==> src/rtl/boot_cmd_sequencer.sv <==
// Boot command sequencer: UART-framed opcodes drive LEDs, SPI flash bytes and a version query.
// Optional inter-byte timeout abort is built when BOOT_SEQ_TIMEOUT_EN is defined.
module boot_cmd_sequencer #(
    parameter int          TIMEOUT_CYCLES = 12000,
    parameter logic [7:0]  VERSION        = 8'h01
) (
    input  logic       clk,
    input  logic       reset,
    input  logic       rx_valid,
    input  logic [7:0] rx_data,
    output logic       tx_valid,
    input  logic       tx_ready,
    output logic [7:0] tx_data,
    output logic       spi_start,
    output logic [7:0] spi_wdata,
    input  logic       spi_done,
    input  logic [7:0] spi_rdata,
    output logic       spi_cs_n,
    output logic [4:0] leds
);

    typedef enum logic [2:0] {
        IDLE, GET_LEN, LED, SPI_ISSUE, SPI_WAIT, SPI_ECHO, DRAIN, RESP
    } state_t;

    state_t     state;
    logic [7:0] fifo_mem [4];
    logic [1:0] wr_ptr, rd_ptr;
    logic [2:0] fifo_count;
    logic       fifo_empty, fifo_full, push, pop;
    logic [7:0] head;
    logic [7:0] opcode, remaining;
    logic       first_byte, unknown_op, ver_pending, aborted, overrun;
    logic       timeout_hit;

    assign fifo_empty = (fifo_count == 3'd0);
    assign fifo_full  = (fifo_count == 3'd4);
    assign head       = fifo_mem[rd_ptr];
    assign push       = rx_valid && (!fifo_full || pop);

    // Any byte still offered to the UART stalls all consumption of the FIFO.
    always_comb begin
        pop = 1'b0;
        if (!fifo_empty && !tx_valid &&
            (state inside {IDLE, GET_LEN, LED, SPI_ISSUE, DRAIN}))
            pop = 1'b1;
    end

    always_ff @(posedge clk) begin
        if (reset) begin
            wr_ptr     <= 2'd0;
            rd_ptr     <= 2'd0;
            fifo_count <= 3'd0;
        end else begin
            if (push) begin
                fifo_mem[wr_ptr] <= rx_data;
                wr_ptr           <= wr_ptr + 2'd1;
            end
            if (pop)
                rd_ptr <= rd_ptr + 2'd1;
            case ({push, pop})
                2'b10:   fifo_count <= fifo_count + 3'd1;
                2'b01:   fifo_count <= fifo_count - 3'd1;
                default: ;
            endcase
        end
    end

`ifdef BOOT_SEQ_TIMEOUT_EN
    localparam int TO_W = $clog2(TIMEOUT_CYCLES + 1);
    logic [TO_W-1:0] to_count;
    logic            counting;

    assign counting    = fifo_empty && (state != IDLE) && (state != RESP);
    assign timeout_hit = counting && (to_count == TO_W'(TIMEOUT_CYCLES - 1));

    always_ff @(posedge clk) begin
        if (reset || !counting || timeout_hit)
            to_count <= '0;
        else
            to_count <= to_count + 1'b1;
    end
`else
    assign timeout_hit = 1'b0;
`endif

    always_ff @(posedge clk) begin
        if (reset) begin
            state       <= IDLE;
            tx_valid    <= 1'b0;
            tx_data     <= 8'h00;
            spi_start   <= 1'b0;
            spi_wdata   <= 8'h00;
            spi_cs_n    <= 1'b1;
            leds        <= 5'b00000;
            opcode      <= 8'h00;
            remaining   <= 8'h00;
            first_byte  <= 1'b0;
            unknown_op  <= 1'b0;
            ver_pending <= 1'b0;
            aborted     <= 1'b0;
            overrun     <= 1'b0;
        end else begin
            spi_start <= 1'b0;
            if (tx_valid && tx_ready)
                tx_valid <= 1'b0;

            if (timeout_hit) begin
                spi_cs_n    <= 1'b1;
                aborted     <= 1'b1;
                ver_pending <= 1'b0;
                state       <= RESP;
            end else begin
                case (state)
                    IDLE: if (pop) begin
                        opcode <= head;
                        state  <= GET_LEN;
                    end
                    GET_LEN: if (pop) begin
                        remaining   <= head;
                        first_byte  <= 1'b1;
                        unknown_op  <= 1'b0;
                        ver_pending <= 1'b0;
                        aborted     <= 1'b0;
                        case (opcode)
                            8'h01: state <= (head == 8'h00) ? RESP : LED;
                            8'h02: begin
                                if (head != 8'h00) begin
                                    spi_cs_n <= 1'b0;
                                    state    <= SPI_ISSUE;
                                end else begin
                                    state <= RESP;
                                end
                            end
                            8'h03: begin
                                ver_pending <= 1'b1;
                                state       <= (head == 8'h00) ? RESP : DRAIN;
                            end
                            default: begin
                                unknown_op <= 1'b1;
                                state      <= (head == 8'h00) ? RESP : DRAIN;
                            end
                        endcase
                    end
                    LED: if (pop) begin
                        if (first_byte)
                            leds <= head[4:0];
                        first_byte <= 1'b0;
                        remaining  <= remaining - 8'd1;
                        if (remaining == 8'd1)
                            state <= RESP;
                    end
                    DRAIN: if (pop) begin
                        remaining <= remaining - 8'd1;
                        if (remaining == 8'd1)
                            state <= RESP;
                    end
                    SPI_ISSUE: if (pop) begin
                        spi_start <= 1'b1;
                        spi_wdata <= head;
                        remaining <= remaining - 8'd1;
                        state     <= SPI_WAIT;
                    end
                    SPI_WAIT: if (spi_done) begin
                        tx_data  <= spi_rdata;
                        tx_valid <= 1'b1;
                        state    <= SPI_ECHO;
                    end
                    SPI_ECHO: if (tx_valid && tx_ready) begin
                        if (remaining == 8'd0) begin
                            spi_cs_n <= 1'b1;
                            state    <= RESP;
                        end else begin
                            state <= SPI_ISSUE;
                        end
                    end
                    RESP: if (!tx_valid) begin
                        tx_valid <= 1'b1;
                        if (ver_pending) begin
                            tx_data     <= VERSION;
                            ver_pending <= 1'b0;
                        end else begin
                            if (aborted)
                                tx_data <= 8'hEF;
                            else if (overrun)
                                tx_data <= 8'hE0;
                            else if (unknown_op)
                                tx_data <= 8'hEE;
                            else
                                tx_data <= 8'hA5;
                            if (!aborted)
                                overrun <= 1'b0;
                            state <= IDLE;
                        end
                    end
                    default: state <= IDLE;
                endcase
            end

            // A drop in this cycle must survive the clear performed by an E0 response.
            if (rx_valid && fifo_full && !pop)
                overrun <= 1'b1;
        end
    end

endmodule
==> config.mk <==
export PLATFORM = asap7
export DESIGN_NAME = boot_cmd_sequencer
export DESIGN_NICKNAME = d
export VERILOG_FILES = /design/src/rtl/boot_cmd_sequencer.sv
export SDC_FILE = /design/constraint.sdc
export NUM_CORES = 1
export LEC_CHECK = 0
export ABC_AREA = 1
export BUFFER_PORTS_ARGS = -buffer_cell BUFx4_ASAP7_75t_R
export CORE_UTILIZATION = 54
export CORNER = BC
export DETAILED_ROUTE_END_ITERATION = 8
export PLACE_DENSITY = 0.88
export SLEW_MARGIN = 15
export SYNTH_ARGS = -nofsm -noshare
export SYNTH_HDL_FRONTEND = slang
export SYNTH_SLANG_ARGS = --single-unit
==> constraint.sdc <==
# times in ps, capacitances in fF
create_clock -name clk -period 220 [get_ports clk]
set_input_delay 22 -clock clk [delete_from_list [all_inputs] [get_ports clk]]
set_output_delay 22 -clock clk [all_outputs]
set_load 5 [all_outputs]
==> results of run 1 <==
layout make-up:
class                           count  share of cell area, %
Inverter                           63                   3.81
Multi-Input combinational cell    352                   45.8
Tap cell                           80                   3.00
Timing Repair Buffer               90                   11.2
Clock inverter                      3                  0.375
Sequential cell                    88                   33.1
Clock buffer                       13                   2.76
sequential cells by signal (all words and copies together), names as in the netlist, 2 cells and up, named ones only:
name / cells
spi_wdata: 8
remaining: 8
wr_ptr: 2
leds: 5
rd_ptr: 2
opcode: 8
fifo_mem: 32
state: 3
fifo_count: 3
tx_data: 8
per-layer routing:
layer | wire (um) | track usage, % | vias up | share of wire (%)
M1 | - | - | 1871 | -
M2 | 450 | 19.1 | 2450 | 37
M3 | 640 | 19.2 | 210 | 53
M4 | 97 | 2.07 | 36 | 8.0
M5 | 31 | 2.93 | 0 | 2.5
M6 | 0 | 0 | 0 | 0
M7 | 0 | 0 | - | 0
worst max-delay path, delay by kind of cell, from the launching register on:
family / cells / cell delay, ps
AND/OR/NAND/NOR: 7 / 105
buffers and inverters: 3 / 37
flip-flops: 1 / 49
AO/OA/AOI/OAI: 1 / 16
cells by family after synthesis:
| family | synth area share [%] |
|---|---|
| xor+xnor | 0.485 |
| simple gates | 26.8 |
| compound gates | 26.6 |
| buf+inv | 7.37 |
| flops | 38.8 |
power breakdown:
| part | internal [mW] | leakage [nW] | switching, mW |
|---|---|---|---|
| registers | 0.950 | 13.8 | 0.170 |
| clock network | 0.270 | 2.14 | 0.229 |
| logic | 0.754 | 35.6 | 0.894 |
| total | 1.97 | 51.5 | 1.29 |
how the worst max path moves through the flow:
| stage | slack (ps) | startpoint | endpoint |
|---|---|---|---|
| 3_3_place_gp | 0.2 | state[0]$_SDFFE_PP0P_ | fifo_mem[0][6]$_DFFE_PP_ |
| 6_report | -0.6 | state[0]$_SDFFE_PP0P_ | fifo_mem[0][5]$_DFFE_PP_ |
| 2_1_floorplan | -10 | state[0]$_SDFFE_PP0P_ | fifo_mem[0][0]$_DFFE_PP_ |
| 4_1_cts | 0.07 | state[0]$_SDFFE_PP0P_ | fifo_mem[0][7]$_DFFE_PP_ |
| 5_1_grt | -6 | state[0]$_SDFFE_PP0P_ | fifo_mem[0][5]$_DFFE_PP_ |
| 3_5_place_dp | -3 | state[0]$_SDFFE_PP0P_ | fifo_mem[0][5]$_DFFE_PP_ |
cells in the final DEF (no fill, tap or decap), drive strengths merged, types with 3 or more instances in the layout:
cell type	netlist	final
AO21	20	20
AOI211	3	3
AND4	3	3
OA211	16	16
AOI21	18	18
INV	63	66
NOR2	76	76
DFFHQN	88	88
AOI221	4	4
AND3	10	10
AND2	14	14
BUF	21	103
OA21	73	73
OAI21	25	25
NAND2	75	75
OR4	5	5
repair_timing:
item | 4_1_cts | 5_1_grt
setup endpoints to repair | 6 | 34
setup buffers | 0 | 7
gates cloned | 0 | 1
hold buffers | 12 | 0
hold endpoints to repair | 39 | 0
pin swaps | 0 | 2
resized for setup | 1 | 4
cells in the mapped netlist, drive strengths merged (3+ instances only):
library cell  count  area share (%)
AND2             14             1.9
AND3             10             1.3
AND4              3            0.46
AO21             20             2.6
AOI21            18             3.2
AOI211            3            0.79
AOI221            4             1.2
BUF              21             2.9
DFFHQN           88              39
INV              63             4.5
NAND2            75              10
NOR2             76              10
OA21             73              11
OA211            16             2.8
OAI21            25             4.4
OR4               5            0.77
==> results.py, run 1 <==
metrics = {
    "run_status": {
        "status": "finished, violations left",
        "violations": "setup timing",
    },
    "finish": {
        "multi_input_area_sq_um": 35.6,
        "fillers": 571,
        "regArea_sq_um": 25.7,
        "syn2layout_area_growth_pct": 17.6,
        "drive_above_1_share_pct": 38.3,
        "fin_cells": 689,
        "final_area_sq_um": 77.7,
        "fin_util_pct": 65.3,
        "nNetsFinal": 625,
        "n_antenna_cell": 0,
    },
    "clock_network": {
        "clockBufferDepth": 2,
        "cts-root-buf": "BUFx4",
        "cts.sinks": 88,
        "clk_latency_ps": 50,
        "cts_buffers": 9,
        "clkTransAtPathRegs_ps": 21,
        "htree_levels": 3,
        "tritoncts": "done",
    },
    "floorplanning": {
        "initial_utilization_pct": 55.6,
        "dieWidth_um": 13.1,
        "num_io_pins": 45,
        "dieArea_sq_um": 171,
        "rows": 40,
        "chipHeight_um": 13.1,
        "core_area_sq_um": 119,
    },
    "timing": {
        "setup_viol": 1,
        "hold_viol_final": 0,
        "timing.final.crit_share_pct": 100,
        "final_max_slew_viol_count": 0,
        "layout_min_cycle_time_ps": 221,
        "relSlewSlack_pct": 77.0,
        "max_slew.worst_pin.slew_ps": 73.7,
        "whs_ps": 3.59,
        "setup_slack_ps": -0.585,
        "finalClockSkew_ps": 3.53,
        "rsz0062_at_grt": "true",
        "tns_ps": -0.585,
        "fmax_ghz": 4.53,
    },
    "hold_path": {
        "hold_depth": 3,
        "hold_path_class": "in2reg",
        "hold_start": "spi_rdata[4]",
        "hold-path-endpoint": "tx_data[4]$_SDFFE_PP0P_",
    },
    "detailed_routing": {
        "drc": 0,
        "detail-route-antenna-nets": 0,
        "via_per_inst": 6.63,
        "drt_iter0_markers": 72,
        "wl_per_cell_um": 1.77,
        "drt_wl_total_um": 1220,
        "first_pass_iters": 4,
        "num_vias": 4567,
    },
    "synth": {
        "synthArstFlopShare_pct": 0,
        "syn_inst": 524,
        "ys_types": 34,
        "ys_ff_latch": 88,
        "avgSynthCellArea_sq_um": 0.126,
        "ys_seq_area_share_pct": 38.8,
        "synth_fp_nets": 545,
        "syn_area_sq_um": 66.1,
        "yosys_warnings": 1,
        "ys_dominant_reg_cell": "DFFHQNx1",
    },
    "global_routing": {
        "overflow": 0,
        "grt_first_pass_wirelength_um": 1960,
        "grt_pass1_vias": 4330,
        "track_usage_pct": 8.94,
        "grt_max_degree": 31,
    },
    "placed_design": {
        "dp_hpwl_um": 884,
        "gp_congestion": 0.541,
        "place_worst_setup_slack_ps": -3.11,
        "port_buffers": 44,
        "dpl.cell_count": 653,
        "post_dp_cell_area_sq_um": 73.4,
    },
    "critical_path": {
        "cp_cell_sequence": "INVx3, NOR2x2, NOR2x2, INVx3, NAND2x2, NAND2x2, NAND2x2, NOR2x2, NAND3x2, BUFx6f, OA21x2",
        "end_kind": "flip-flop",
        "timing.rr.end": "fifo_mem[0][5]$_DFFE_PP_",
        "rr_worst_depth": 11,
        "crit_path_start_kind": "flip-flop",
        "timing.rr.start": "state[0]$_SDFFE_PP0P_",
        "critPathMaxFanout": 6,
        "slowest_stage": "DFFHQNx2",
        "r2r_slack_ps": -0.6,
        "crit_path_max_incr_delay_ps": 49,
        "critical_path_arrival_ps": 262,
        "critPathKind": "reg2reg",
        "required_ps": 262,
    },
    "pwr": {
        "finalPower_mw": 3.27,
        "ir_worst_vdd_mv": 18.9,
        "p_leak_nw": 51.5,
        "powerDensity_nw_per_um2": 42000,
    },
    "run": {
        "drv_cap": 0,
    },
}
Power figures use the tool's default switching activity.
==> run 2, diff against run 1 <==
Settings changed: SETUP_SLACK_MARGIN set to 10.0.
==> run 2 against run 1 <==
  * The run now ends clean
  * Register-to-register slack better by 5 ps
  * Clock power down 26%
  * Flip-flop and latch count unchanged
  * Sequential share of layout area down 0.86 points
  * Wire length up 7.1%
  * Core utilization up 1.8 points
  * Via count up 3.4%
  * Critical path depth up 1
  * Fmax up 2.4%
  * Non-clock buffer count up 23
  * Critical endpoint is now fifo_mem[3][2]$_DFFE_PP_
==> results.py, run 2 (synthesis gave the netlist of run 1 again) <==
metrics = {
    "placed_design": {
        "place_worst_setup_slack_ps": -1.33,
        "gp_congestion": 0.552,
        "dp_hpwl_um": 897,
        "port_buffers": 44,
        "dpl.cell_count": 655,
    },
    "clock_network": {
        "clkTransAtPathRegs_ps": 21,
        "htree_levels": 3,
        "tritoncts": "done",
        "cts-root-buf": "BUFx4",
        "clk_latency_ps": 50,
        "cts_buffers": 9,
        "cts.sinks": 88,
        "clockBufferDepth": 2,
    },
    "timing": {
        "setup_slack_ps": 4.65,
        "fmax_ghz": 4.64,
        "hold_viol_final": 0,
        "timing.final.crit_share_pct": 97.9,
        "max_slew.worst_pin.slew_ps": 72.4,
        "final_max_slew_viol_count": 0,
        "whs_ps": 3.73,
        "finalClockSkew_ps": 3.74,
        "rsz0062_at_grt": "true",
        "relSlewSlack_pct": 77.4,
        "setup_viol": 0,
        "layout_min_cycle_time_ps": 215,
    },
    "critical_path": {
        "crit_path_start_kind": "flip-flop",
        "critPathMaxFanout": 5,
        "required_ps": 262,
        "critPathKind": "reg2reg",
        "r2r_slack_ps": 5,
        "end_kind": "flip-flop",
        "critical_path_arrival_ps": 257,
    },
    "detailed_routing": {
        "drt_wl_total_um": 1310,
        "wl_m4_um": 96,
        "via_per_inst": 6.61,
        "wl_per_cell_um": 1.83,
        "drt_iter0_markers": 113,
        "wl_m2_um": 460,
        "m3WireLength_um": 711,
        "detail-route-antenna-nets": 0,
        "num_vias": 4723,
        "drc": 0,
        "first_pass_iters": 3,
    },
    "global_routing": {
        "overflow": 0,
        "grt_max_degree": 29,
        "track_usage_pct": 9.33,
        "grt_first_pass_wirelength_um": 2020,
        "grt_pass1_vias": 4425,
    },
    "pwr": {
        "power.switching_mw": 1.33,
        "p_seq_share_pct": 34.5,
        "combPwrFrac_pct": 54.2,
        "finalPower_mw": 3.27,
        "p_int_mw": 1.95,
        "p_sw_share_pct": 40.5,
        "clockPowerShare_pct": 11.2,
        "ir_worst_vdd_mv": 14.4,
        "p_leak_nw": 53.6,
        "powerDensity_nw_per_um2": 41000,
    },
    "floorplanning": {
        "chipHeight_um": 13.1,
        "dieArea_sq_um": 171,
        "core_area_sq_um": 119,
        "rows": 40,
        "initial_utilization_pct": 55.6,
        "num_io_pins": 45,
        "dieWidth_um": 13.1,
    },
    "finish": {
        "nNetsFinal": 650,
        "top_register": "fifo_mem",
        "final_cell_mix": "DFFHQNx1 (84), NOR2x1 (73), OA21x2 (73)",
        "drive_above_1_share_pct": 41.6,
        "layout_commonest_cell": "DFFHQNx1",
        "n_antenna_cell": 0,
        "largest_reg_flops": 32,
        "syn2layout_area_growth_pct": 20.8,
        "fin_cells": 714,
    },
    "hold_path": {
        "hold_path_class": "in2reg",
    },
    "run": {
        "drv_cap": 0,
    },
    "run_status": {
        "status": "complete, no violations",
    },
}
-- run 2: cell types whose count changed in the layout (fill, tap and decap cells not counted) --
cell	change
BUFx6f	+3
BUFx3	+20
INVx5	-1
NAND2x1	-4
NAND2x2	+5
INVx1	-2
BUFx4f	-2
INVx4	+1
BUFx24	-2
NAND3x2	+1
INVx3	+3
BUFx2	+3
-- run 2: layout make-up --
type,count,area (sq um)
fillers,556,39.1
multi-input cells,354,36.2
flip-flops and latches,88,25.7
repair buffers,113,10.9
inverters,63,3.03
well taps,80,2.33
clock buffers,12,1.30
clock inverters,4,0.335
-- run 2: metal layers --
metal / track usage [%] / share of wire (%) / up-vias
M7: 0 / 0 / -
M6: 0 / 0 / 0
M5: 3.25 / 2.9 / 0
M4: 2.17 / 7.4 / 39
M3: 20.3 / 54 / 237
M2: 19.5 / 35 / 2524
M1: - / - / 1923
-- run 2: power groups by stage --
stage,logic [mW],registers [mW],clock network (mW)
floorplan,1.38,1.13,0
global placement,1.61,1.15,0
detailed placement,1.63,1.15,0
CTS,1.67,1.13,0.367
global route,1.85,1.14,0.387
finish,1.78,1.13,0.367
-- run 2: final timing paths --
check                           from                        to  cells past startpoint
max            state[0]$_SDFFE_PP0P_  fifo_mem[3][2]$_DFFE_PP_                     12
min                       rx_data[7]  fifo_mem[0][7]$_DFFE_PP_                      3
max reg2reg    state[0]$_SDFFE_PP0P_  fifo_mem[3][2]$_DFFE_PP_                     12
min reg2reg  tx_data[3]$_SDFFE_PP0P_   tx_data[3]$_SDFFE_PP0P_                      1
-- run 2: timing repair --
action / 4_1_cts / 5_1_grt
cloned: 4 / 0
hold buffers: 12 / 0
pin swaps: 9 / 7
hold endpoints to repair: 38 / 0
setup buffers: 11 / 16
gates resized for setup: 8 / 8
setup endpoints to repair: 34 / 36
-- run 2: worst max-delay path, stage by stage, from the launching register on --
cell,delay (ps)
DFFHQNx2,48
INVx3,10
NOR2x2,11
NOR2x2,10
INVx3,7
NAND2x2,10
NAND2x2,10
NAND2x2,13
NOR2x2,17
BUFx6f,19
NAND2x2,12
BUFx6f,19
OA21x2,16
-- run 2: through the flow --
step / area, sq um / TNS [ps] / utilization, %
after floorplan: 66.3 / -294 / -
after global placement: 73.6 / 0 / 61.9
after detailed placement: 73.6 / -11.9 / 61.9
after CTS: 78.1 / 0 / 65.6
after global routing: 79.8 / -4.48 / 67.1
final: 79.8 / 0 / 67.1
==> run 3, diff against run 2 <==
Settings changed: ABC_AREA 1 to 0, BUFFER_PORTS_ARGS -buffer_cell BUFx4_ASAP7_75t_R to not set, CORE_UTILIZATION 54 to 57, DONT_BUFFER_PORTS set to 1.
==> run 3 against run 2 <==
  * The flow now finishes with violations (hold timing)
  * Cell count fell by 10%
  * Area after synthesis fell by 1.9%
  * Clock power up 17%
  * Global-route usage down 0.26 points
  * Clock-buffer cell count increased by 2
  * Core utilization is 2.7 points lower
  * Critical path type unchanged
==> results.py, run 3 <==
metrics = {
    "pwr": {
        "p_leak_nw": 47.2,
        "ir_worst_vdd_mv": 14.6,
        "powerDensity_nw_per_um2": 44100,
        "finalPower_mw": 3.18,
    },
    "finish": {
        "n_antenna_cell": 0,
        "final_area_sq_um": 72.1,
        "layout_commonest_cell": "DFFHQNx1",
        "nNetsFinal": 579,
        "fin_util_pct": 64.4,
        "final_cell_mix": "DFFHQNx1 (86), NAND2x1 (69), INVx1 (59)",
        "syn2layout_area_growth_pct": 11.2,
        "drive_above_1_share_pct": 40.0,
        "largest_reg_flops": 32,
        "top_register": "fifo_mem",
    },
    "clock_network": {
        "htree_levels": 3,
        "cts_setup_buffers": 0,
        "clk_latency_ps": 48,
        "cts_buffers": 9,
        "cts-root-buf": "BUFx4",
        "clockBufferDepth": 2,
        "clkTransAtPathRegs_ps": 19,
        "cts.sinks": 88,
        "tritoncts": "done",
    },
    "synth": {
        "ys_top_cells_by_area": "DFFHQNx1 (40%), NAND2x1 (10%), OA21x2 (7.4%)",
        "syn_area_sq_um": 64.9,
        "avgSynthCellArea_sq_um": 0.128,
        "ys_ff_latch": 88,
        "syn_inst": 507,
        "synth_common_cells": "DFFHQNx1 (88), NAND2x1 (74), INVx1 (59)",
        "synth-simple-area-share_pct": 23.0,
        "ys_seq_area_share_pct": 39.6,
        "yosys_warnings": 1,
        "synth_top_area_cell": "DFFHQNx1",
        "yosysMostFrequentCell": "DFFHQNx1",
        "ys_dominant_reg_cell": "DFFHQNx1",
        "synth_compound_area_share_pct": 26.3,
        "synth_fa_ha_area_share_pct": 0,
        "synth_fp_nets": 528,
        "synth_comb_area_leader": "compound AO/OA/AOI/OAI gates",
        "ys_types": 34,
        "synthArstFlopShare_pct": 0,
        "yosysTopAreaCellShare_pct": 39.6,
        "synth_xor_xnor_area_share_pct": 1.48,
    },
    "critical_path": {
        "critPathMaxFanout": 10,
        "critical_path_arrival_ps": 255,
        "timing.rr.end": "state[2]$_SDFFE_PP0P_",
        "end_kind": "flip-flop",
        "crit_end": "state[2]$_SDFFE_PP0P_",
        "rr_worst_depth": 7,
        "critPathKind": "reg2reg",
        "r2r_slack_ps": 3,
        "required_ps": 258,
        "crit_path_start_kind": "flip-flop",
    },
    "timing": {
        "tns_ps": 0,
        "finalClockSkew_ps": 3.24,
        "rsz0062_at_grt": "true",
        "layout_min_cycle_time_ps": 217,
        "final_max_slew_viol_count": 0,
        "max_slew.worst_pin.slew_ps": 130,
        "whs_ps": -28.3,
        "setup_viol": 0,
        "timing.final.crit_share_pct": 98.6,
        "relSlewSlack_pct": 59.4,
        "fmax_ghz": 4.61,
        "hold_viol_final": 10,
    },
    "detailed_routing": {
        "wl_m2_um": 437,
        "drc": 0,
        "drt_iter0_markers": 89,
        "wl_m4_um": 115,
        "wl_per_cell_um": 1.84,
        "num_vias": 4566,
        "m3WireLength_um": 589,
        "detail-route-antenna-nets": 0,
        "drt_wl_total_um": 1180,
        "first_pass_iters": 4,
        "via_per_inst": 7.12,
    },
    "run": {
        "drv_cap": 0,
    },
    "global_routing": {
        "grt_pass1_vias": 4277,
        "grt_first_pass_wirelength_um": 1940,
        "track_usage_pct": 9.08,
        "overflow": 0,
        "grt_max_degree": 32,
    },
    "placed_design": {
        "dp_hpwl_um": 830,
        "post_dp_cell_area_sq_um": 66.4,
        "gp_congestion": 0.550,
        "port_buffers": 0,
    },
    "floorplanning": {
        "core_area_sq_um": 112,
        "dieArea_sq_um": 160,
        "rows": 39,
        "num_io_pins": 45,
        "chipHeight_um": 12.7,
        "initial_utilization_pct": 57.9,
        "dieWidth_um": 12.7,
    },
    "hold_path": {
        "hold_path_class": "in2reg",
    },
    "run_status": {
        "violations": "hold timing",
        "status": "finished, violations left",
    },
}
## run 3: cell count changes after synthesis, moves of 7 or more
cell     previous run  this run
AO21x1             20        36
BUFx2              13        20
NOR2x1             73        16
AOI21x1            18        10
OR5x1               0         7
OR3x1               1        14
OA211x2            16        41
OA21x2             73        47
OAI21x1            25         6
## run 3: timing repair
| action | 4_1_cts | 5_1_grt |
|---|---|---|
| setup endpoints to repair | 1 | 23 |
| gates resized for setup | 0 | 6 |
| gates cloned | 1 | 0 |
| pin swaps | 0 | 1 |
| endpoints found under the hold margin | 54 | 19 |
| hold buffers | 45 | 2 |
## run 3: layout make-up
cell class | count | area (sq um)
Fill cell | 518 | 39.9
Multi-Input combinational cell | 325 | 33.2
Sequential cell | 88 | 25.7
Timing Repair Buffer | 73 | 6.18
Inverter | 61 | 2.70
Tap cell | 78 | 2.27
Clock buffer | 14 | 1.85
Clock inverter | 2 | 0.204
## run 3: how the worst min path moves through the flow
| stage | start | to | slack (ps) | depth (start not counted) |
|---|---|---|---|---|
| after global routing | reset | remaining[5]$_SDFFE_PP0P_ | -32 | 1 |
| after detailed placement | reset | remaining[1]$_SDFFE_PP0P_ | 22 | 1 |
| after CTS | reset | remaining[5]$_SDFFE_PP0P_ | -32 | 1 |
| final | reset | remaining[1]$_SDFFE_PP0P_ | -28 | 1 |
| after global placement | reset | state[1]$_SDFFE_PP0P_ | 22 | 1 |
| after floorplan | rx_data[5] | fifo_mem[0][5]$_DFFE_PP_ | 28 | 1 |
## run 3: power by group
part / internal, mW / total [mW] / switching [mW] / leakage, nW
combinational: 0.838 / 1.61 / 0.771 / 31.7
clock: 0.218 / 0.431 / 0.212 / 1.71
sequential: 0.962 / 1.14 / 0.177 / 13.7
total: 2.02 / 3.18 / 1.16 / 47.2
## run 3: worst max-delay path, stage by stage (launching register included)
cell and delay [ps]:
DFFHQNx1 49, BUFx6f 21, NAND2x1 7, OA211x2 27
OR4x1 26, OR5x1 42, AO21x1 21, AOI221x1 11
## run 3: routing by layer
layer  vias up  GRT usage (%)  share of wire, %
M1        1822              -                 -
M2        2461           20.5                37
M3         244           18.1                50
M4          39           2.70               9.7
M5           0           3.17               3.3
M6           0              0                 0
M7           -              0                 0
## run 3: kinds of logic (layout without fill, tap and decap cells)
kind of cell           count (synthesis)  in the layout
AO/OA/AOI/OAI                        155            155
XOR/XNOR                               6              6
buffers and inverters                 94            150
flip-flops                            88             88
AND/OR/NAND/NOR                      164            164
## run 3: metrics by stage
step | cells | worst slack [ps]
after CTS | 639 | 5.29
final | 641 | 3.14
after detailed placement | 577 | 5.89
after global placement | 577 | 8.65
after global routing | 641 | 0.156
after floorplan | 507 | 2.05
